This design was run with modified .lib files in place of the original ASAP7 PDK's. Gate delays, capacitances and power were changed (see the excerpt below), so these are not the results of the original ASAP7. The PDK's .lef, .gds and wire RC files are unchanged.

===== config.mk =====
export PLATFORM = asap7
export DESIGN_NAME = branch_predict_unit
export DESIGN_NICKNAME = d
export VERILOG_FILES = /design/src/rtl/branch_predict_unit.sv
export SDC_FILE = /design/constraint.sdc
export NUM_CORES = 1
export LEC_CHECK = 0
export ABC_AREA = 1
export BC_NLDM_LIB_FILES = /design/modified/asap7sc7p5t_AO_RVT_FF_nldm_211120.lib /design/modified/asap7sc7p5t_INVBUF_RVT_FF_nldm_220122.lib /design/modified/asap7sc7p5t_OA_RVT_FF_nldm_211120.lib /design/modified/asap7sc7p5t_SIMPLE_RVT_FF_nldm_211120.lib /design/modified/asap7sc7p5t_SEQ_RVT_FF_nldm_220123.lib
export CAP_MARGIN = 15
export CORE_ASPECT_RATIO = 1.5
export CORE_MARGIN = 1
export CORE_UTILIZATION = 45
export CORNER = BC
export DETAILED_ROUTE_END_ITERATION = 7
export DONT_BUFFER_PORTS = 1
export PLACE_DENSITY = 0.66
export SLEW_MARGIN = 20
export SYNTH_ARGS = -nofsm -noshare
export SYNTH_HDL_FRONTEND = slang
export SYNTH_SLANG_ARGS = --single-unit

===== constraint.sdc =====
# times in ps, capacitances in fF
create_clock -name clk -period 640 [get_ports clk]
set_clock_uncertainty 10 [all_clocks]
set_input_delay 192 -clock clk [delete_from_list [all_inputs] [get_ports clk]]
set_output_delay 192 -clock clk [all_outputs]
set_load 1 [all_outputs]

===== src/rtl/branch_predict_unit.sv =====
// ID-stage MIPS32 branch resolver with a 2-bit counter direction predictor (static/bimodal/gshare).
// Define BP_PERF_CNT_EN to build the saturating branch/mispredict performance counters.
module branch_predict_unit #(
  parameter int DATA_WIDTH = 32,
  parameter int IDX_BITS   = 6,
  parameter int HIST_BITS  = 6,
  parameter int PRED_MODE  = 1
) (
  input  logic                  clk,
  input  logic                  rst_n,
  input  logic [31:0]           if_pc,
  output logic                  if_pred_taken,
  input  logic                  res_valid,
  input  logic [31:0]           res_pc,
  input  logic                  res_pred_taken,
  input  logic [DATA_WIDTH-1:0] input_1,
  input  logic [DATA_WIDTH-1:0] input_2,
  input  logic [2:0]            BranchOp,
  input  logic [4:0]            flag,
  output logic                  branch_taken,
  output logic                  mispredict,
  output logic [31:0]           branch_cnt,
  output logic [31:0]           mispredict_cnt
);

  localparam int         DEPTH = 1 << IDX_BITS;
  localparam logic [1:0] MODE  = PRED_MODE[1:0];

  logic [1:0]           ctr_r [DEPTH];
  logic [HIST_BITS-1:0] ghr_r;
  logic                 outcome_s;
  logic                 is_op_s;
  logic                 is_br_s;
  logic                 sign_s;
  logic                 zero_s;
  logic [IDX_BITS-1:0]  if_idx_s;
  logic [IDX_BITS-1:0]  res_idx_s;

  function automatic logic [IDX_BITS-1:0] table_index(input logic [31:0] pc,
                                                       input logic [HIST_BITS-1:0] ghr);
    logic [IDX_BITS-1:0] base;
    base = pc[IDX_BITS+1:2];
    if (MODE == 2'd2) begin
      return base ^ IDX_BITS'(ghr);
    end else begin
      return base;
    end
  endfunction

  function automatic logic [1:0] sat_step(input logic [1:0] ctr, input logic taken);
    if (taken) begin
      return (ctr == 2'b11) ? 2'b11 : ctr + 2'b01;
    end else begin
      return (ctr == 2'b00) ? 2'b00 : ctr - 2'b01;
    end
  endfunction

  assign sign_s = input_1[DATA_WIDTH-1];
  assign zero_s = (input_1 == {DATA_WIDTH{1'b0}});

  // Branch condition evaluation and branch-class decode
  always_comb begin
    outcome_s = 1'b0;
    is_op_s   = 1'b0;
    case (BranchOp)
      3'd4: begin is_op_s = 1'b1; outcome_s = (input_1 == input_2); end
      3'd5: begin is_op_s = 1'b1; outcome_s = (input_1 != input_2); end
      3'd6: begin is_op_s = 1'b1; outcome_s = sign_s | zero_s; end
      3'd7: begin is_op_s = 1'b1; outcome_s = ~sign_s & ~zero_s; end
      3'd1: begin
        is_op_s = 1'b1;
        case (flag)
          5'b00001: outcome_s = ~sign_s;
          5'b00000: outcome_s = sign_s;
          default:  outcome_s = 1'b0;
        endcase
      end
      default: begin is_op_s = 1'b0; outcome_s = 1'b0; end
    endcase
  end

  assign is_br_s       = res_valid & is_op_s;
  assign branch_taken  = is_br_s & outcome_s;
  assign mispredict    = is_br_s & (branch_taken != res_pred_taken);

  assign if_idx_s      = table_index(if_pc, ghr_r);
  assign res_idx_s     = table_index(res_pc, ghr_r);
  // No bypass: a same-cycle update to the looked-up entry shows up next cycle.
  assign if_pred_taken = (MODE == 2'd0) ? 1'b0 : ctr_r[if_idx_s][1];

  // Counter table training on resolved branches
  always_ff @(posedge clk or negedge rst_n) begin
    if (!rst_n) begin
      for (int i = 0; i < DEPTH; i++) begin
        ctr_r[i] <= 2'b01;
      end
    end else if (is_br_s && (MODE != 2'd0)) begin
      ctr_r[res_idx_s] <= sat_step(ctr_r[res_idx_s], branch_taken);
    end
  end

  // Global history shift register, only advanced in gshare mode
  always_ff @(posedge clk or negedge rst_n) begin
    if (!rst_n) begin
      ghr_r <= {HIST_BITS{1'b0}};
    end else if (is_br_s && (MODE == 2'd2)) begin
      ghr_r <= {ghr_r[HIST_BITS-2:0], branch_taken};
    end else begin
      ghr_r <= ghr_r;
    end
  end

`ifdef BP_PERF_CNT_EN
  logic [31:0] branch_cnt_r;
  logic [31:0] mispredict_cnt_r;

  // Saturating performance counters
  always_ff @(posedge clk or negedge rst_n) begin
    if (!rst_n) begin
      branch_cnt_r     <= 32'd0;
      mispredict_cnt_r <= 32'd0;
    end else begin
      if (is_br_s && (branch_cnt_r != 32'hFFFF_FFFF)) begin
        branch_cnt_r <= branch_cnt_r + 32'd1;
      end else begin
        branch_cnt_r <= branch_cnt_r;
      end
      if (mispredict && (mispredict_cnt_r != 32'hFFFF_FFFF)) begin
        mispredict_cnt_r <= mispredict_cnt_r + 32'd1;
      end else begin
        mispredict_cnt_r <= mispredict_cnt_r;
      end
    end
  end

  assign branch_cnt     = branch_cnt_r;
  assign mispredict_cnt = mispredict_cnt_r;
`else
  assign branch_cnt     = 32'd0;
  assign mispredict_cnt = 32'd0;
`endif

endmodule


===== asap7_excerpts/config.mk =====
# Excerpt of asap7/config.mk
# The design's config.mk overrides what is set with ?=.
export DONT_USE_CELLS          = *x1p*_ASAP7* *xp*_ASAP7*
export DONT_USE_CELLS          += SDF* ICG*
export IO_PLACER_H             ?= M4
export IO_PLACER_V             ?= M5
export MIN_ROUTING_LAYER       ?= M2
export MIN_CLK_ROUTING_LAYER   ?= M4
export MAX_ROUTING_LAYER       ?= M7

===== asap7_excerpts/tech.lef =====
# Excerpt of asap7/lef/asap7_tech_1x_201209.lef
LAYER M1
  TYPE ROUTING ;
  DIRECTION VERTICAL ;
  PITCH 0.036 ;
  WIDTH 0.018 ;
END M1
LAYER M2
  TYPE ROUTING ;
  DIRECTION HORIZONTAL ;
  WIDTH 0.018 ;
  PITCH 0.045 0.036 ;
END M2
LAYER M3
  TYPE ROUTING ;
  DIRECTION VERTICAL ;
  PITCH 0.036 ;
  WIDTH 0.018 ;
END M3
LAYER M4
  TYPE ROUTING ;
  DIRECTION HORIZONTAL ;
  PITCH 0.048 ;
  WIDTH 0.024 ;
END M4
LAYER M5
  TYPE ROUTING ;
  DIRECTION VERTICAL ;
  PITCH 0.048 ;
  WIDTH 0.024 ;
END M5
LAYER M6
  TYPE ROUTING ;
  DIRECTION HORIZONTAL ;
  PITCH 0.064 ;
  WIDTH 0.032 ;
END M6
LAYER M7
  TYPE ROUTING ;
  DIRECTION VERTICAL ;
  PITCH 0.064 ;
  WIDTH 0.032 ;
  TYPE ROUTING ;
  DIRECTION VERTICAL ;
END M7
# Excerpt of asap7/lef/asap7sc7p5t_28_R_1x_220121a.lef
SITE asap7sc7p5t
  CLASS CORE ;
  SIZE 0.054 BY 0.270 ;
END asap7sc7p5t

===== asap7_excerpts/setRC.tcl =====
# Excerpt of asap7/setRC.tcl
# Resistance in kohm and capacitance in fF, per um of wire. Final timing uses extracted values instead.
set_layer_rc -layer M2 -resistance 4.62311E-02 -capacitance 1.84542E-01
set_layer_rc -layer M3 -resistance 3.63251E-02 -capacitance 1.53955E-01
set_layer_rc -layer M4 -resistance 2.03083E-02 -capacitance 1.89434E-01
set_layer_rc -layer M5 -resistance 1.93005E-02 -capacitance 1.71593E-01
set_layer_rc -layer M6 -resistance 1.18619E-02 -capacitance 1.76146E-01
set_layer_rc -layer M7 -resistance 1.25311E-02 -capacitance 1.47030E-01
set_wire_rc -signal -resistance 3.23151E-02 -capacitance 1.73323E-01
set_wire_rc -clock -resistance 5.13971E-02 -capacitance 1.44549E-01

===== asap7_excerpts/modified/cells.lib =====
/* modified .lib (not the original values) */
/* Excerpt of the modified library that the flow read. Cells: for some kinds of gate, the type with
   the most total area after synthesis of run 1. Some cells of the worst setup path after layout of
   run 1 are included. Delay tables are given for some arcs of that path, cut to the rows and
   columns near its slews and loads. Where several tables fit an arc's edges, the slowest sets its
   delay; tables that set no delay on this path are left out. Further tables are examples, with
   their first few index points only. All files have the units and conditions of the first. Other
   cells, attributes and tables are omitted. */
/* /design/modified/asap7sc7p5t_AO_RVT_FF_nldm_211120.lib (modified) */
library (asap7sc7p5t_AO_RVT_FF_nldm_211120) {
  delay_model : table_lookup;
  capacitive_load_unit (1,ff);
  leakage_power_unit : "1pW";
  time_unit : "1ps";
  voltage_unit : "1V";
  input_threshold_pct_fall : 50;
  input_threshold_pct_rise : 50;
  nom_voltage : 0.77;
  output_threshold_pct_fall : 50;
  output_threshold_pct_rise : 50;
  slew_lower_threshold_pct_fall : 10;
  slew_lower_threshold_pct_rise : 10;
  slew_upper_threshold_pct_fall : 90;
  slew_upper_threshold_pct_rise : 90;
  lu_table_template (delay_template_7x7_x1) {
    variable_1 : input_net_transition;
    variable_2 : total_output_net_capacitance;
  }
  power_lut_template (power_template_7x7_x1) {
    variable_1 : input_transition_time;
    variable_2 : total_output_net_capacitance;
  }
  cell (AO21x1_ASAP7_75t_R) {
    area : 0.08748;
    pin (Y) {
      direction : output;
      function : "(A1 * A2) + (B)";
      timing () {
        related_pin : "A1";
        timing_sense : positive_unate;
        timing_type : combinational;
        cell_fall (delay_template_7x7_x1) {
          index_1 ("5, 10, 20, 40");
          index_2 ("0.72, 1.44, 2.88, 5.76");
          values ( \
            "9.40969, 10.8511, 13.3479, 17.9176", \
            "10.3947, 11.8353, 14.3353, 18.9083", \
            "12.2931, 13.7455, 16.2502, 20.8268", \
            "15.0706, 16.5557, 19.1323, 23.7826" \
          );
        }
      }
      timing () {
        related_pin : "A2";
        timing_sense : positive_unate;
        timing_type : combinational;
        cell_fall (delay_template_7x7_x1) {
          index_1 ("5, 10, 20");
          index_2 ("0.72, 1.44");
          values ( \
            "8.92353, 10.3561", \
            "9.83057, 11.2577", \
            "11.544, 12.9911" \
          );
        }
      }
    }
    pin (A1) {
      direction : input;
      capacitance : 0.651008;
    }
    pin (A2) {
      direction : input;
      capacitance : 0.665882;
    }
    pin (B) {
      direction : input;
      capacitance : 0.666186;
    }
  }
  cell (AOI21x1_ASAP7_75t_R) {
    area : 0.11664;
    leakage_power () {
      value : 98.567;
    }
    pin (Y) {
      direction : output;
      function : "(!A1 * !B) + (!A2 * !B)";
      internal_power () {
        related_pin : "B";
        when : "(!A1 * !A2)";
        rise_power (power_template_7x7_x1) {
          index_1 ("5, 10, 20");
          index_2 ("0.36, 0.72");
          values ( \
            "0.305312, 0.309807", \
            "0.300174, 0.302668", \
            "0.304164, 0.305056" \
          );
        }
      }
    }
    pin (A1) {
      direction : input;
      capacitance : 1.30178;
    }
    pin (A2) {
      direction : input;
      capacitance : 1.14426;
    }
    pin (B) {
      direction : input;
      capacitance : 1.3037;
    }
  }
}
/* /design/modified/asap7sc7p5t_INVBUF_RVT_FF_nldm_220122.lib (modified) */
library (asap7sc7p5t_INVBUF_RVT_FF_nldm_211120) {
  lu_table_template (delay_template_7x7_x1) {
    variable_1 : input_net_transition;
    variable_2 : total_output_net_capacitance;
  }
  cell (BUFx2_ASAP7_75t_R) {
    area : 0.0729;
    leakage_power () {
      value : 126.119;
    }
    pin (Y) {
      direction : output;
      function : "A";
      timing () {
        related_pin : "A";
        timing_sense : positive_unate;
        timing_type : combinational;
        cell_rise (delay_template_7x7_x1) {
          index_1 ("5, 10");
          index_2 ("1.44, 2.88, 5.76");
          values ( \
            "10.6514, 12.571, 15.9749", \
            "11.9312, 13.846, 17.252" \
          );
        }
      }
    }
    pin (A) {
      direction : input;
      capacitance : 0.784777;
    }
  }
  cell (INVx1_ASAP7_75t_R) {
    area : 0.04374;
    leakage_power () {
      value : 28.3761;
    }
    pin (Y) {
      direction : output;
      function : "!A";
      timing () {
        related_pin : "A";
        timing_sense : negative_unate;
        timing_type : combinational;
        cell_rise (delay_template_7x7_x1) {
          index_1 ("5, 10, 20");
          index_2 ("11.52, 23.04, 46.08");
          values ( \
            "25.8805, 49.1335, 95.5239", \
            "27.1575, 50.3435, 96.8021", \
            "29.808, 52.94, 99.3739" \
          );
        }
      }
    }
    pin (A) {
      direction : input;
      capacitance : 0.642693;
    }
  }
}
/* /design/modified/asap7sc7p5t_OA_RVT_FF_nldm_211120.lib (modified) */
library (asap7sc7p5t_OA_RVT_FF_nldm_211120) {
  lu_table_template (delay_template_7x7_x1) {
    variable_1 : input_net_transition;
    variable_2 : total_output_net_capacitance;
  }
  cell (OAI21x1_ASAP7_75t_R) {
    area : 0.11664;
    leakage_power () {
      value : 85.1644;
    }
    pin (Y) {
      direction : output;
      function : "(!A1 * !A2) + (!B)";
      timing () {
        related_pin : "B";
        timing_sense : negative_unate;
        timing_type : combinational;
        when : "(!A1 * A2)";
        cell_fall (delay_template_7x7_x1) {
          index_1 ("5, 10, 20");
          index_2 ("0.72, 1.44");
          values ( \
            "6.28673, 7.78897", \
            "7.62843, 9.1799", \
            "9.47654, 11.5041" \
          );
        }
      }
    }
    pin (A1) {
      direction : input;
      capacitance : 1.14007;
    }
    pin (A2) {
      direction : input;
      capacitance : 0.992606;
    }
    pin (B) {
      direction : input;
      capacitance : 1.26858;
    }
  }
}
/* /design/modified/asap7sc7p5t_SIMPLE_RVT_FF_nldm_211120.lib (modified) */
library (asap7sc7p5t_SIMPLE_RVT_FF_nldm_250407) {
  lu_table_template (delay_template_7x7) {
    variable_1 : input_net_transition;
    variable_2 : total_output_net_capacitance;
  }
  power_lut_template (power_template_7x7) {
    variable_1 : input_transition_time;
    variable_2 : total_output_net_capacitance;
  }
  cell (AND3x1_ASAP7_75t_R) {
    area : 0.08748;
    cell_leakage_power : 115.423;
    leakage_power () {
      value : 115.423;
    }
    pin (Y) {
      direction : output;
      function : "(A * B * C)";
      timing () {
        related_pin : "A";
        timing_sense : positive_unate;
        timing_type : combinational;
        cell_rise (delay_template_7x7) {
          index_1 ("5, 10");
          index_2 ("0.72, 1.44, 2.88");
          values ( \
            "12.0258, 13.9803, 17.3177", \
            "12.9845, 14.9281, 18.2604" \
          );
        }
      }
    }
    pin (A) {
      direction : input;
      capacitance : 0.836252;
    }
    pin (B) {
      direction : input;
      capacitance : 0.783932;
    }
    pin (C) {
      direction : input;
      capacitance : 0.826134;
    }
  }
  cell (MAJx2_ASAP7_75t_R) {
    area : 0.13122;
    cell_leakage_power : 187.984;
    leakage_power () {
      value : 187.984;
    }
    pin (Y) {
      direction : output;
      function : "(A * B) + (A * C) + (B * C)";
      timing () {
        related_pin : "A";
        timing_sense : positive_unate;
        timing_type : combinational;
        cell_rise (delay_template_7x7) {
          index_1 ("5, 10, 20");
          index_2 ("1.44, 2.88, 5.76");
          values ( \
            "9.04273, 10.4418, 12.8351", \
            "9.82865, 11.2255, 13.613", \
            "11.3833, 12.776, 15.158" \
          );
        }
      }
    }
    pin (A) {
      direction : input;
      capacitance : 0.706295;
    }
    pin (B) {
      direction : input;
      capacitance : 1.33825;
    }
    pin (C) {
      direction : input;
      capacitance : 1.15245;
    }
  }
  cell (NAND2x1_ASAP7_75t_R) {
    area : 0.08748;
    cell_leakage_power : 73.0228;
    leakage_power () {
      value : 73.0228;
    }
    pin (Y) {
      direction : output;
      function : "(!A) + (!B)";
      timing () {
        related_pin : "B";
        timing_sense : negative_unate;
        timing_type : combinational;
        cell_rise (delay_template_7x7) {
          index_1 ("5, 10");
          index_2 ("1.44, 2.88");
          values ( \
            "5.9847, 8.83958", \
            "7.1398, 10.0009" \
          );
        }
      }
    }
    pin (A) {
      direction : input;
      capacitance : 1.23004;
    }
    pin (B) {
      direction : input;
      capacitance : 1.23183;
    }
  }
  cell (NOR2x1_ASAP7_75t_R) {
    area : 0.08748;
    cell_leakage_power : 51.3776;
    leakage_power () {
      value : 51.3776;
    }
    pin (Y) {
      direction : output;
      function : "(!A * !B)";
      timing () {
        related_pin : "A";
        timing_sense : negative_unate;
        timing_type : combinational;
        cell_rise (delay_template_7x7) {
          index_1 ("5, 10, 20");
          index_2 ("0.72, 1.44, 2.88");
          values ( \
            "4.39324, 5.61638, 8.0087", \
            "5.18236, 6.44454, 8.84883", \
            "6.199, 7.70387, 10.3754" \
          );
        }
      }
      internal_power () {
        related_pin : "B";
        rise_power (power_template_7x7) {
          index_1 ("5, 10, 20");
          index_2 ("0.72, 1.44");
          values ( \
            "0.407944, 0.417372", \
            "0.397462, 0.40528", \
            "0.39561, 0.399577" \
          );
        }
      }
    }
    pin (A) {
      direction : input;
      capacitance : 1.43806;
    }
    pin (B) {
      direction : input;
      capacitance : 1.45753;
    }
  }
  cell (TIEHIx1_ASAP7_75t_R) {
    area : 0.04374;
    cell_leakage_power : 1.15025;
    leakage_power () {
      value : 1.15025;
    }
    pin (H) {
      direction : output;
      function : "1";
    }
  }
  cell (XNOR2x2_ASAP7_75t_R) {
    area : 0.16038;
    cell_leakage_power : 196.044;
    leakage_power () {
      value : 196.044;
    }
    pin (Y) {
      direction : output;
      function : "(A * B) + (!A * !B)";
      timing () {
        related_pin : "A";
        timing_sense : non_unate;
        timing_type : combinational;
        cell_rise (delay_template_7x7) {
          index_1 ("5, 10, 20");
          index_2 ("1.44, 2.88, 5.76");
          values ( \
            "13.4779, 14.9518, 17.5978", \
            "14.229, 15.7063, 18.3496", \
            "15.5434, 17.0188, 19.669" \
          );
        }
      }
    }
    pin (A) {
      direction : input;
      capacitance : 1.02813;
    }
    pin (B) {
      direction : input;
      capacitance : 0.963623;
    }
  }
}
/* /design/modified/asap7sc7p5t_SEQ_RVT_FF_nldm_220123.lib (modified) */
library (asap7sc7p5t_SEQ_RVT_FF_nldm_220123) {
  lu_table_template (delay_template_7x7) {
    variable_1 : input_net_transition;
    variable_2 : total_output_net_capacitance;
  }
  power_lut_template (passive_power_template_7x1) {
    variable_1 : input_transition_time;
  }
  cell (DFFASRHQNx1_ASAP7_75t_R) {
    area : 0.37908;
    leakage_power () {
      value : 297.447;
    }
    pin (QN) {
      direction : output;
      function : "IQN";
      timing () {
        related_pin : "CLK";
        timing_sense : non_unate;
        timing_type : rising_edge;
        cell_rise (delay_template_7x7) {
          index_1 ("5, 10, 20");
          index_2 ("0.72, 1.44, 2.88");
          values ( \
            "22.1663, 24.2855, 27.7832", \
            "23.0754, 25.2006, 28.7", \
            "24.7001, 26.8255, 30.3247" \
          );
        }
      }
    }
    pin (CLK) {
      direction : input;
      capacitance : 0.457868;
      internal_power () {
        when : "(!D * !RESETN * !SETN * !QN)";
        rise_power (passive_power_template_7x1) {
          index_1 ("5, 10, 20");
          values ( \
            "0.26091, 0.257135, 0.253478" \
          );
        }
      }
    }
    pin (D) {
      direction : input;
      capacitance : 0.56732;
    }
    pin (RESETN) {
      direction : input;
      capacitance : 0.730647;
    }
    pin (SETN) {
      direction : input;
      capacitance : 1.05966;
    }
    ff (IQN,IQNN) {
      clear : "!SETN";
      clocked_on : "CLK";
      next_state : "!D";
      preset : "!RESETN";
    }
  }
}

(results with the modified .lib)
* Yosys cells after proc, flatten, opt, wreduce, memory -nomap -nowiden
Cells that the tools add are included.
** Cells by class
- Add/subtract/negate cells :: 2
- Equality and inequality tests :: 10
- Bitwise logic cells :: 9
- Order comparisons :: 3
- Mux-type cells :: 16
- Reductions and logical operators :: 5
** Operators by type and width (count)
- $bwmux 128 :: 1
- $eq 32x32->1 :: 1
- $logic_not 32->1 :: 1
- $ne 32x32->1 :: 1
- $bmux 2 s6 :: 2
- $mux 2 :: 9
- $ge 7x7->1 const B :: 2
- $not 6->7 :: 2
- $demux 2 s6 :: 1
- $eq 3x3->1 const B :: 4
- $lt 7x1->1 const B :: 1
- $eq 5x1->1 const B :: 1
- $logic_not 5->1 :: 1
- $pmux 1 s5 :: 1
- $reduce_or 5->1 :: 1
- $and 1x1->1 :: 4
- $eq 3x1->1 const B :: 1
- $add 2x1->2 const B :: 1
- $eq 2x2->1 const B :: 1
- $logic_not 2->1 :: 1
- $not 1->1 :: 2
- $pmux 1 s2 :: 1
- $sub 2x1->2 const B :: 1
- $logic_and 1x1->1 :: 1
- 3 further kinds :: 3
** Storage, ports and cells
- Bits in registers :: 128
- Output and inout port bits :: 67

* Depth between registers and ports, before layout
Gate-level depths: netlist of run 1.
- Depth after elaboration :: 9
- Depth in mapped cells :: 15
- Depth with buffers taken out :: 13

* Worst setup path before layout of run 1
Ideal clock, no wire load.
- Path type :: input to output
- Start :: input if_pc[3]
- End :: output if_pred_taken
- Cell stages on the path :: 10
- Buffers on the path :: 2
- Data arrival time :: 294.2 ps
- Setup slack :: 143.8 ps
- Data required time :: 438.0 ps
- Cell sequence :: INVx1 BUFx2 BUFx2 AO21x1 AO21x1 NAND3x1 AO21x1 AOI21x1 OAI21x1 NAND2x1
** Between the ends
- Word-level cells in the longest chain between the ends :: 4
** Ends and longest elaborated chain
- start: declaration :: RTL line 11 : input logic [31:0] if_pc,
- $not 6->7 (not written as such) :: RTL line 89 : assign if_pred_taken = (MODE == 2'd0) ? 1'b0 : ctr_r[if_idx_s][1];
- $bmux 2 s6 :: RTL line 89
- $mux 2 (not written as such) (2 in a row) :: RTL line 89
- end: declaration :: RTL line 12 : output logic if_pred_taken,
Every way passes these cells. The select of a mux whose other input is x is not followed.

* Worst setup path after layout of run 1
Ends and elaborated chain as after synthesis.

* The excerpt's cells in the synthesized netlist of run 1
** Instances and area
- DFFASRHQNx1 :: count 128, area of all instances 48.522 µm²
- AOI21x1 :: count 181, area of all instances 21.112 µm²
- NOR2x1 :: count 227, area of all instances 19.858 µm²
- NAND2x1 :: count 134, area of all instances 11.722 µm²
- INVx1 :: count 178, area of all instances 7.786 µm²
- BUFx2 :: count 89, area of all instances 6.488 µm²
- AND3x1 :: count 65, area of all instances 5.686 µm²
- XNOR2x2 :: count 32, area of all instances 5.132 µm²
- AO21x1 :: count 48, area of all instances 4.199 µm²
- OAI21x1 :: count 24, area of all instances 2.799 µm²
- MAJx2 :: count 2, area of all instances 0.262 µm²
- TIEHIx1 :: count 1, area of all instances 0.044 µm²
- types not in the excerpt (20) :: count 149, area of all instances 20.951 µm²
- all cells :: count 1258, area of all instances 154.563 µm²

* Cell delays on the worst setup path of the routed design of run 1
Extracted parasitics: loads include the wires, and delays are computed at the effective capacitance, not at the whole load.
** Launch
- Path type :: input to output
- Arrival at the input port :: 192.0 ps
** Arcs
- INVx1 :: timing arc A to Y, edges fall to rise, input wire delay 1.9 ps, input slew 6.1 ps, fanout 29, output load 28.17 fF, cell delay 54.7 ps, output arrival 248.6 ps
- OA21x2 :: timing arc B to Y, edges rise to rise, input wire delay 8.7 ps, input slew 143.0 ps, fanout 1, output load 1.29 fF, cell delay 29.0 ps, output arrival 286.3 ps
- OAI21x1 :: timing arc B to Y, edges rise to fall, input wire delay 0.0 ps, input slew 10.4 ps, fanout 1, output load 1.22 fF, cell delay 8.7 ps, output arrival 295.1 ps
- AO21x1 :: timing arc A1 to Y, edges fall to fall, input wire delay 0.2 ps, input slew 20.6 ps, fanout 1, output load 0.67 fF, cell delay 12.3 ps, output arrival 307.6 ps
- AO21x1 :: timing arc A1 to Y, edges fall to fall, input wire delay 0.0 ps, input slew 4.7 ps, fanout 1, output load 1.49 fF, cell delay 10.8 ps, output arrival 318.4 ps
- AO21x1 :: timing arc A2 to Y, edges fall to fall, input wire delay 0.3 ps, input slew 7.4 ps, fanout 1, output load 1.13 fF, cell delay 10.1 ps, output arrival 328.7 ps
- AO21x1 :: timing arc A1 to Y, edges fall to fall, input wire delay 0.1 ps, input slew 6.1 ps, fanout 1, output load 1.32 fF, cell delay 10.8 ps, output arrival 339.7 ps
- NAND2x1 :: timing arc B to Y, edges fall to rise, input wire delay 0.1 ps, input slew 6.7 ps, fanout 1, output load 1.66 fF, cell delay 6.7 ps, output arrival 346.4 ps
** End of the path
- Data arrival time :: 346.8 ps
- Data required time :: 438.0 ps
- Setup slack :: 91.2 ps

(results with the modified .lib)
==> results of run 1 <==
==> critical path, delay by kind of cell <==
family / cells / cell delay, ps
AO/OA/AOI/OAI: 6 / 82
buffers and inverters: 1 / 55
AND/OR/NAND/NOR: 1 / 7
==> layout make-up <==
cell class | instances | share of cell area
Multi-Input combinational cell | 824 | 0.526
Sequential cell | 128 | 0.296
Tie cell | 192 | 0.0512
Inverter | 184 | 0.0503
Clock buffer | 24 | 0.0372
Tap cell | 166 | 0.0295
Timing Repair Buffer | 4 | 0.00640
Clock inverter | 7 | 0.00347
==> worst max-delay path by stage <==
stage	startpoint	end	slack, ps
6_report	if_pc[3]	if_pred_taken	91
5_1_grt	if_pc[3]	if_pred_taken	88
4_1_cts	if_pc[3]	if_pred_taken	95
3_5_place_dp	if_pc[3]	if_pred_taken	95
3_3_place_gp	if_pc[3]	if_pred_taken	94
2_1_floorplan	if_pc[3]	if_pred_taken	144
==> metrics by stage <==
stage               std cells  worst slack (ps)  hold WS [ps]
floorplan                1448               144          18.1
global placement         1496              94.4          19.0
detailed placement       1498              95.1          19.3
CTS                      1529              95.0          19.6
global route             1529              88.5          20.5
finish                   1529              91.2          19.7
==> synthesized netlist by cell type, types with 8 or more instances <==
| library cell | number | share of area |
|---|---|---|
| AND3x1 | 65 | 0.037 |
| AOI22x1 | 9 | 0.0085 |
| DFFASRHQNx1 | 128 | 0.31 |
| AO21x1 | 48 | 0.027 |
| OAI21x1 | 24 | 0.018 |
| NAND2x1 | 134 | 0.076 |
| NOR3x1 | 8 | 0.0083 |
| NAND3x1 | 37 | 0.038 |
| BUFx6f | 14 | 0.013 |
| INVx1 | 178 | 0.050 |
| AND2x2 | 16 | 0.0091 |
| BUFx2 | 89 | 0.042 |
| XNOR2x2 | 32 | 0.033 |
| NOR2x1 | 227 | 0.13 |
| BUFx12f | 8 | 0.014 |
| AOI211x1 | 8 | 0.0091 |
| AOI21x1 | 181 | 0.14 |
| BUFx3 | 8 | 0.0045 |
| OA21x2 | 19 | 0.013 |
==> cells by family (layout without fill, tap and decap cells) <==
kind of cell               Yosys count  in the layout  synth area share
buffers and inverters              304            219             0.127
xor gates and xnor gates            33             33            0.0342
and+or+nand+nor                    499            499             0.309
AOI/OAI and AO/OA                  290            290             0.213
adders and majority gates            2              2           0.00170
DFF                                128            128             0.314
other                                2            192          0.000566
==> where the power goes <==
| part | internal [mW] | leakage (nW) | total (mW) | switching [mW] |
|---|---|---|---|---|
| Combinational | 0.0904 | 68.6 | 0.286 | 0.196 |
| Clock | 0.168 | 9.06 | 0.326 | 0.158 |
| Sequential | 0.228 | 21.6 | 0.266 | 0.0376 |
==> routing by layer <==
metal,share of wire,GRT usage,vias up
M1,-,-,3895
M2,0.32,0.188,5712
M3,0.55,0.222,650
M4,0.11,0.0384,56
M5,0.019,0.0197,0
M6,0,0,0
M7,0,0,-
==> results.toml, run 1 <==
[placement]
dp_hpwl_mm = 2.28
place.gp.congestion = 0.575
numPortBuffers = 0
post_dp_cell_area_um2 = 157

[layout]
fill_cells = 1838
fin_util = 0.486
top_register = "ctr_r"
design_area_um2 = 164
diodes = 0
regArea_um2 = 48.5
nets = 1491
drive_gt1_frac = 0.0895
layout_commonest_cell = "NOR2x1"
multi_input_area_um2 = 86.3
layout_common_cells = "227 x NOR2x1, 181 x AOI21x1, 178 x INVx1, 134 x NAND2x1"
syn_to_final_growth_pct = 6.09
largest_reg_flops = 128
reg_top3 = "ctr_r (128)"

[critical_path]
start_kind = "primary input"
worst_r2r_endpoint = "ctr_r[57]$_DFFE_PN0P_"
critPathCaptureType = "primary output"
critPathMaxStageDelay_ps = 55
timing.critical_path.cells = "INVx1 -> OA21x2 -> OAI21x1 -> AO21x1 -> AO21x1 -> AO21x1 -> AO21x1 -> NAND2x1"
worstPathRequired_ps = 438
path_class = "primary input to primary output"
rr_worst_depth = 10
path_common_cell = "AO21x1"
critPathArrivalTime_ps = 347
regToRegStartpoint = "ctr_r[95]$_DFFE_PN0P_"
path_max_fanout = 29
rrSetupSlack_ps = 430
critPathSlowestCell = "INVx1"

[timing]
grt_setup_unrepaired = "no"
finalSetupViolCount = 0
period_needed_ps = 549
report.final.hold_viol_count = 0
period_share = 0.857
relSlewSlack = 0.444
timing.fmax_mhz = 1820
tightest_slew_ps = 178
finalSetupTns_ps = 0
drv_slew = 0

[worst_hold_path]
worst_hold_path.num_cells = 3
holdPathEnd = "ctr_r[64]$_DFFE_PN1P_"
min_from = "ctr_r[64]$_DFFE_PN1P_"
min-delay-path-class = "flop to flop"

[global_routing]
grt_max_degree = 129
grt_pass1_vias = 9869
track_usage = 0.0969
grt_first_pass_wirelength_mm = 5.15
grt-ovfl-total = 0

[yosys]
yosysSeqAreaShare = 0.314
async_flop_share = 1.00
synth_seq_cells = 128
synth_cell_types = 32
synthCells = 1258
avgSynthCellArea_um2 = 0.123
synthFlopType = "DFFASRHQNx1"
netlist_area_um2 = 155
yosysWarningCount = 1

[floorplanning]
placementRows = 83
ioPinCount = 207
core-area_um2 = 338
die_w_um = 17.1
start_util = 0.458
die-height_um = 24.7
dieArea_um2 = 423

[cts]
cts_resized = 0
hold_buffers = 0
clk_pin_slew_ps = 8
clkSinkCount = 128
insertion_delay_ps = 62
cts_tree = "done"
cts_setup_buffers = 0
cts.path.max_buffers = 2
cts_root_buf = "BUFx8"
h-tree-depth = 4
numCtsBuffers = 17

[detailed_routing]
vias = 10313
wl_m2_mm = 1.07
drtIter0Drc = 151
route.detailed.drc = 0
dr_wl_m4_um = 381
drtAntennaViolNets = 0
avgRoutedWirePerCell_um = 2.18
wl_m3_mm = 1.83
drt-pass1-iter-count = 6
wirelength_mm = 3.34
avgViaCountPerCell = 6.74

[flow_run]
drv_cap = 0

[power_and_ir_drop]
p_per_area_mw_per_mm2 = 5350
p_total_mw = 0.878
ir_drop_uv = 4290
p_leak_nw = 99.2

[status]
status = "complete, no violations"
Note: power is estimated with default switching activity, not from simulation.
==> run 2: changes to the inputs <==
==> constraint.sdc (replaced) <==
# times in ps, capacitances in fF
create_clock -name clk -period 575 [get_ports clk]
set_clock_uncertainty 10 [all_clocks]
set_input_delay 172.5 -clock clk [delete_from_list [all_inputs] [get_ports clk]]
set_output_delay 172.5 -clock clk [all_outputs]
set_load 1 [all_outputs]
(results with the modified .lib)
==> results.toml, run 2 (synthesized netlist as in run 1, its figures left out) <==
[timing]
fin_ws_ps = 72.0
relSlewSlack = -0.00996
report.final.hold_viol_count = 0
drv_slew = 9
timing.fmax_mhz = 1990
period_needed_ps = 503
finalSetupViolCount = 0
tightest_slew_ps = 323
period_share = 0.875
finalSetupTns_ps = 0
grt_setup_unrepaired = "no"

[floorplanning]
placementRows = 83
die_w_um = 17.1
ioPinCount = 207
dieArea_um2 = 423
die-height_um = 24.7
core-area_um2 = 338
start_util = 0.458

[placement]
dp_hpwl_mm = 2.31
place.gp.congestion = 0.569
numPortBuffers = 0
place_ws_ps = 76.3
placed_cells = 1500

[cts]
cts.path.max_buffers = 2
clk_pin_slew_ps = 8
cts_tree = "done"
cts_root_buf = "BUFx8"
hold_buffers = 0
clkSinkCount = 128
insertion_delay_ps = 61
cts_resized = 0
numCtsBuffers = 17
h-tree-depth = 4
cts_setup_buffers = 0

[layout]
fin_util = 0.486
layout.cells.non_filler = 1531
drive_gt1_frac = 0.0886
syn_to_final_growth_pct = 6.12
layout_commonest_cell = "NOR2x1"
top_register = "ctr_r"
fill_cells = 1848
layout_common_cells = "227 x NOR2x1, 181 x INVx1, 181 x AOI21x1, 134 x NAND2x1"
reg_top3 = "ctr_r (128)"
nets = 1493
largest_reg_flops = 128
diodes = 0

[detailed_routing]
drt-pass1-iter-count = 4
wl_m2_mm = 1.07
vias = 10231
wirelength_mm = 3.33
route.detailed.drc = 0
avgRoutedWirePerCell_um = 2.18
drtIter0Drc = 117
avgViaCountPerCell = 6.68
wl_m3_mm = 1.79
dr_wl_m4_um = 364
drtAntennaViolNets = 0

[power_and_ir_drop]
p_per_area_mw_per_mm2 = 5970
netSwitchingFraction = 0.436
intPower_mw = 0.552
p_comb_frac = 0.324
pwr-share-clk = 0.373
power_frac_seq = 0.302
p_sw_mw = 0.428
p_total_mw = 0.980
ir_drop_uv = 3560
p_leak_nw = 99.0

[flow_run]
drv_cap = 0

[global_routing]
track_usage = 0.0971
grt_max_degree = 129
grt_pass1_vias = 9721
grt-ovfl-total = 0
grt_first_pass_wirelength_mm = 5.14

[critical_path]
critPathCaptureType = "primary output"
rrSetupSlack_ps = 364
path_class = "primary input to primary output"
start_kind = "primary input"
worstPathRequired_ps = 393
critPathArrivalTime_ps = 321
path_max_fanout = 23

[status]
violations = "max-slew violations"
status = "finished with violations"

[worst_hold_path]
min-delay-path-class = "flop to flop"
[run 2: cell count changes in the layout (fill, tap and decap cells not counted), sizes merged]
cell	before	now
INV	191	188
BUF	28	33
[run 2: power groups by stage]
stage | Combinational (mW) | Sequential, mW | Clock [mW]
global placement | 0.310 | 0.298 | 0
global route | 0.335 | 0.300 | 0.382
CTS | 0.317 | 0.296 | 0.368
detailed placement | 0.316 | 0.299 | 0
finish | 0.318 | 0.296 | 0.366
floorplan | 0.324 | 0.294 | 0
[run 2: per-stage QoR]
step / instance area, µm² / hold slack [ps]
after floorplan: 163 / 18.1
after global placement: 157 / 19.1
after detailed placement: 157 / 19.4
after CTS: 164 / 19.6
after global routing: 164 / 21.2
final: 164 / 19.7
[run 2: worst max-delay path, stage by stage]
cell and delay [ps]:
INVx1 47, BUFx3 26, OA21x2 17, AOI22x1 5
AO21x1 11, AO21x1 12, AOI21x1 6, OAI21x1 8
NAND2x1 9
[run 2: path summary, 6_finish.rpt]
path                                       start               endpoint  depth (start not counted)
setup / recovery                        if_pc[3]          if_pred_taken                          9
hold / removal             ctr_r[64]$_DFFE_PN1P_  ctr_r[64]$_DFFE_PN1P_                          3
setup reg to reg           ctr_r[40]$_DFFE_PN1P_  ctr_r[86]$_DFFE_PN1P_                         12
hold reg to reg            ctr_r[64]$_DFFE_PN1P_  ctr_r[64]$_DFFE_PN1P_                          3
max in group asynchronous                  rst_n  ctr_r[64]$_DFFE_PN1P_                          0
min in group asynchronous                  rst_n  ctr_r[86]$_DFFE_PN1P_                          0
[run 2: final cells by class]
class                           instances  area, µm²  area share
Clock buffer                           27       6.62      0.0404
Clock inverter                          4      0.204     0.00124
Inverter                              184       8.25      0.0503
Multi-Input combinational cell        824       86.3       0.526
Sequential cell                       128       48.5       0.296
Tap cell                              166       4.84      0.0295
Tie cell                              192       8.40      0.0512
Timing Repair Buffer                    6      0.933     0.00569
[run 2: metal layers]
| layer | part of all wire | vias to the layer above | GRT usage |
|---|---|---|---|
| M1 | - | 3899 | - |
| M2 | 0.32 | 5640 | 0.191 |
| M3 | 0.54 | 627 | 0.215 |
| M4 | 0.11 | 65 | 0.0370 |
| M5 | 0.031 | 0 | 0.0278 |
| M6 | 0 | 0 | 0 |
| M7 | 0 | - | 0 |
==> run 3: changes to the inputs <==
--- a/config.mk
+++ b/config.mk
@@ -10,11 +10,11 @@
 export CAP_MARGIN = 15
 export CORE_ASPECT_RATIO = 1.5
 export CORE_MARGIN = 1
-export CORE_UTILIZATION = 45
+export CORE_UTILIZATION = 39
 export CORNER = BC
 export DETAILED_ROUTE_END_ITERATION = 7
 export DONT_BUFFER_PORTS = 1
-export PLACE_DENSITY = 0.66
+export PLACE_DENSITY = 0.6
 export SLEW_MARGIN = 20
 export SYNTH_ARGS = -nofsm -noshare
 export SYNTH_HDL_FRONTEND = slang
(results with the modified .lib)
==> results.toml, run 3 (synthesized netlist as in run 1, its figures left out) <==
[worst_hold_path]
min-delay-path-class = "flop to flop"
min_from = "ctr_r[112]$_DFFE_PN1P_"

[placement]
place.gp.congestion = 0.577
place_ws_ps = 67.6
post_dp_cell_area_um2 = 157
dp_hpwl_mm = 2.43
numPortBuffers = 0

[cts]
clk_pin_slew_ps = 8
cts_root_buf = "BUFx8"
cts_setup_buffers = 0
hold_buffers = 0
cts_resized = 0
numCtsBuffers = 17
h-tree-depth = 4
insertion_delay_ps = 62
clkSinkCount = 128
cts.path.max_buffers = 2
cts_tree = "done"

[detailed_routing]
wirelength_mm = 3.50
avgRoutedWirePerCell_um = 2.26
drt-pass1-iter-count = 4
route.detailed.drc = 0
avgViaCountPerCell = 6.65
drtAntennaViolNets = 0
vias = 10274
drtIter0Drc = 137

[power_and_ir_drop]
p_per_area_mw_per_mm2 = 5930
ir_drop_uv = 4060
p_leak_nw = 98.0

[critical_path]
critPathSlowestCell = "INVx1"
regToRegStartpoint = "ctr_r[71]$_DFFE_PN0P_"
path_class = "primary input to primary output"
critPathCaptureType = "primary output"
start_kind = "primary input"
worstPathRequired_ps = 393
crit_start = "if_pc[2]"
timing.critical_path.cells = "INVx1 -> OA21x2 -> OAI21x1 -> NAND3x1 -> AO21x1 -> AO21x1 -> AO21x1 -> NAND2x1"
critPathArrivalTime_ps = 336
path_common_cell = "AO21x1"
critPathMaxStageDelay_ps = 54
path_max_fanout = 42

[timing]
drv_slew = 38
grt_setup_unrepaired = "no"
finalSetupViolCount = 0
fin_ws_ps = 56.9
tightest_slew_ps = 338
period_needed_ps = 518
timing.fmax_mhz = 1930
period_share = 0.901
report.final.hold_viol_count = 0
relSlewSlack = -0.0548
finalSetupTns_ps = 0

[layout]
reg_top3 = "ctr_r (128)"
drive_gt1_frac = 0.0893
nets = 1494
design_area_um2 = 164
regArea_um2 = 48.5
largest_reg_flops = 128
layout_commonest_cell = "NOR2x1"
layout_common_cells = "227 x NOR2x1, 181 x INVx1, 181 x AOI21x1, 134 x NAND2x1"
fill_cells = 2012
top_register = "ctr_r"
multi_input_area_um2 = 86.3
syn_to_final_growth_pct = 6.08
diodes = 0

[floorplanning]
start_util = 0.393
die_w_um = 18.3
core-area_um2 = 394
placementRows = 90
ioPinCount = 207
die-height_um = 26.4
dieArea_um2 = 482

[status]
status = "finished with violations"
violations = "max-slew violations"

[global_routing]
track_usage = 0.0892
grt_pass1_vias = 9739
grt_max_degree = 129
grt_first_pass_wirelength_mm = 5.36
grt-ovfl-total = 0

[flow_run]
drv_cap = 0
-- run 3: cell count changes in the layout (fill, tap and decap cells not counted), sizes merged --
cell  previous run  this run
INV            188       189
-- run 3: layout make-up --
class / count / share of cell area
tap: 180 / 0.0320
clock buffer: 26 / 0.0382
inverter: 184 / 0.0503
clock inverter: 5 / 0.00178
sequential: 128 / 0.296
tie: 192 / 0.0512
timing repair buffer: 7 / 0.00445
multi-input combinational: 824 / 0.526
-- run 3: power breakdown --
group	total, mW	switching [mW]	internal (mW)
registers	0.296	0.0420	0.254
clock network	0.358	0.167	0.191
logic	0.317	0.219	0.0980
-- run 3: path summary, 6_finish.rpt --
path / slack, ps / end / cells past startpoint
max reg2reg: 365 / ctr_r[11]$_DFFE_PN0P_ / 11
min in group asynchronous: 98 / ctr_r[70]$_DFFE_PN1P_ / 0
max: 57 / if_pred_taken / 8
min: 19 / ctr_r[112]$_DFFE_PN1P_ / 3
max in group asynchronous: 319 / ctr_r[94]$_DFFE_PN1P_ / 0
min reg2reg: 19 / ctr_r[112]$_DFFE_PN1P_ / 3
-- run 3: stage by stage --
stage / power [mW] / hold WS [ps] / utilization / std cells
global placement: 0.612 / 19.1 / 0.400 / 1515
global route: 1.01 / 20.6 / 0.417 / 1546
floorplan: 0.618 / 18.1 / - / 1448
finish: 0.972 / 19.4 / 0.417 / 1546
CTS: 0.974 / 19.4 / 0.417 / 1546
detailed placement: 0.615 / 19.0 / 0.400 / 1515
-- run 3: critical path, delay by kind of cell --
family	cells	cell delay (ps)
compound gates	5	70
buf+inv	1	54
simple gates	2	13
-- run 3: per-layer routing --
| metal | global-route usage | wire length (µm) | up-vias |
|---|---|---|---|
| M1 | - | - | 3901 |
| M2 | 0.179 | 1200 | 5788 |
| M3 | 0.200 | 1890 | 539 |
| M4 | 0.0334 | 343 | 44 |
| M5 | 0.0186 | 64 | 2 |
| M6 | 0 | 0 | 0 |
| M7 | 0 | 0 | - |
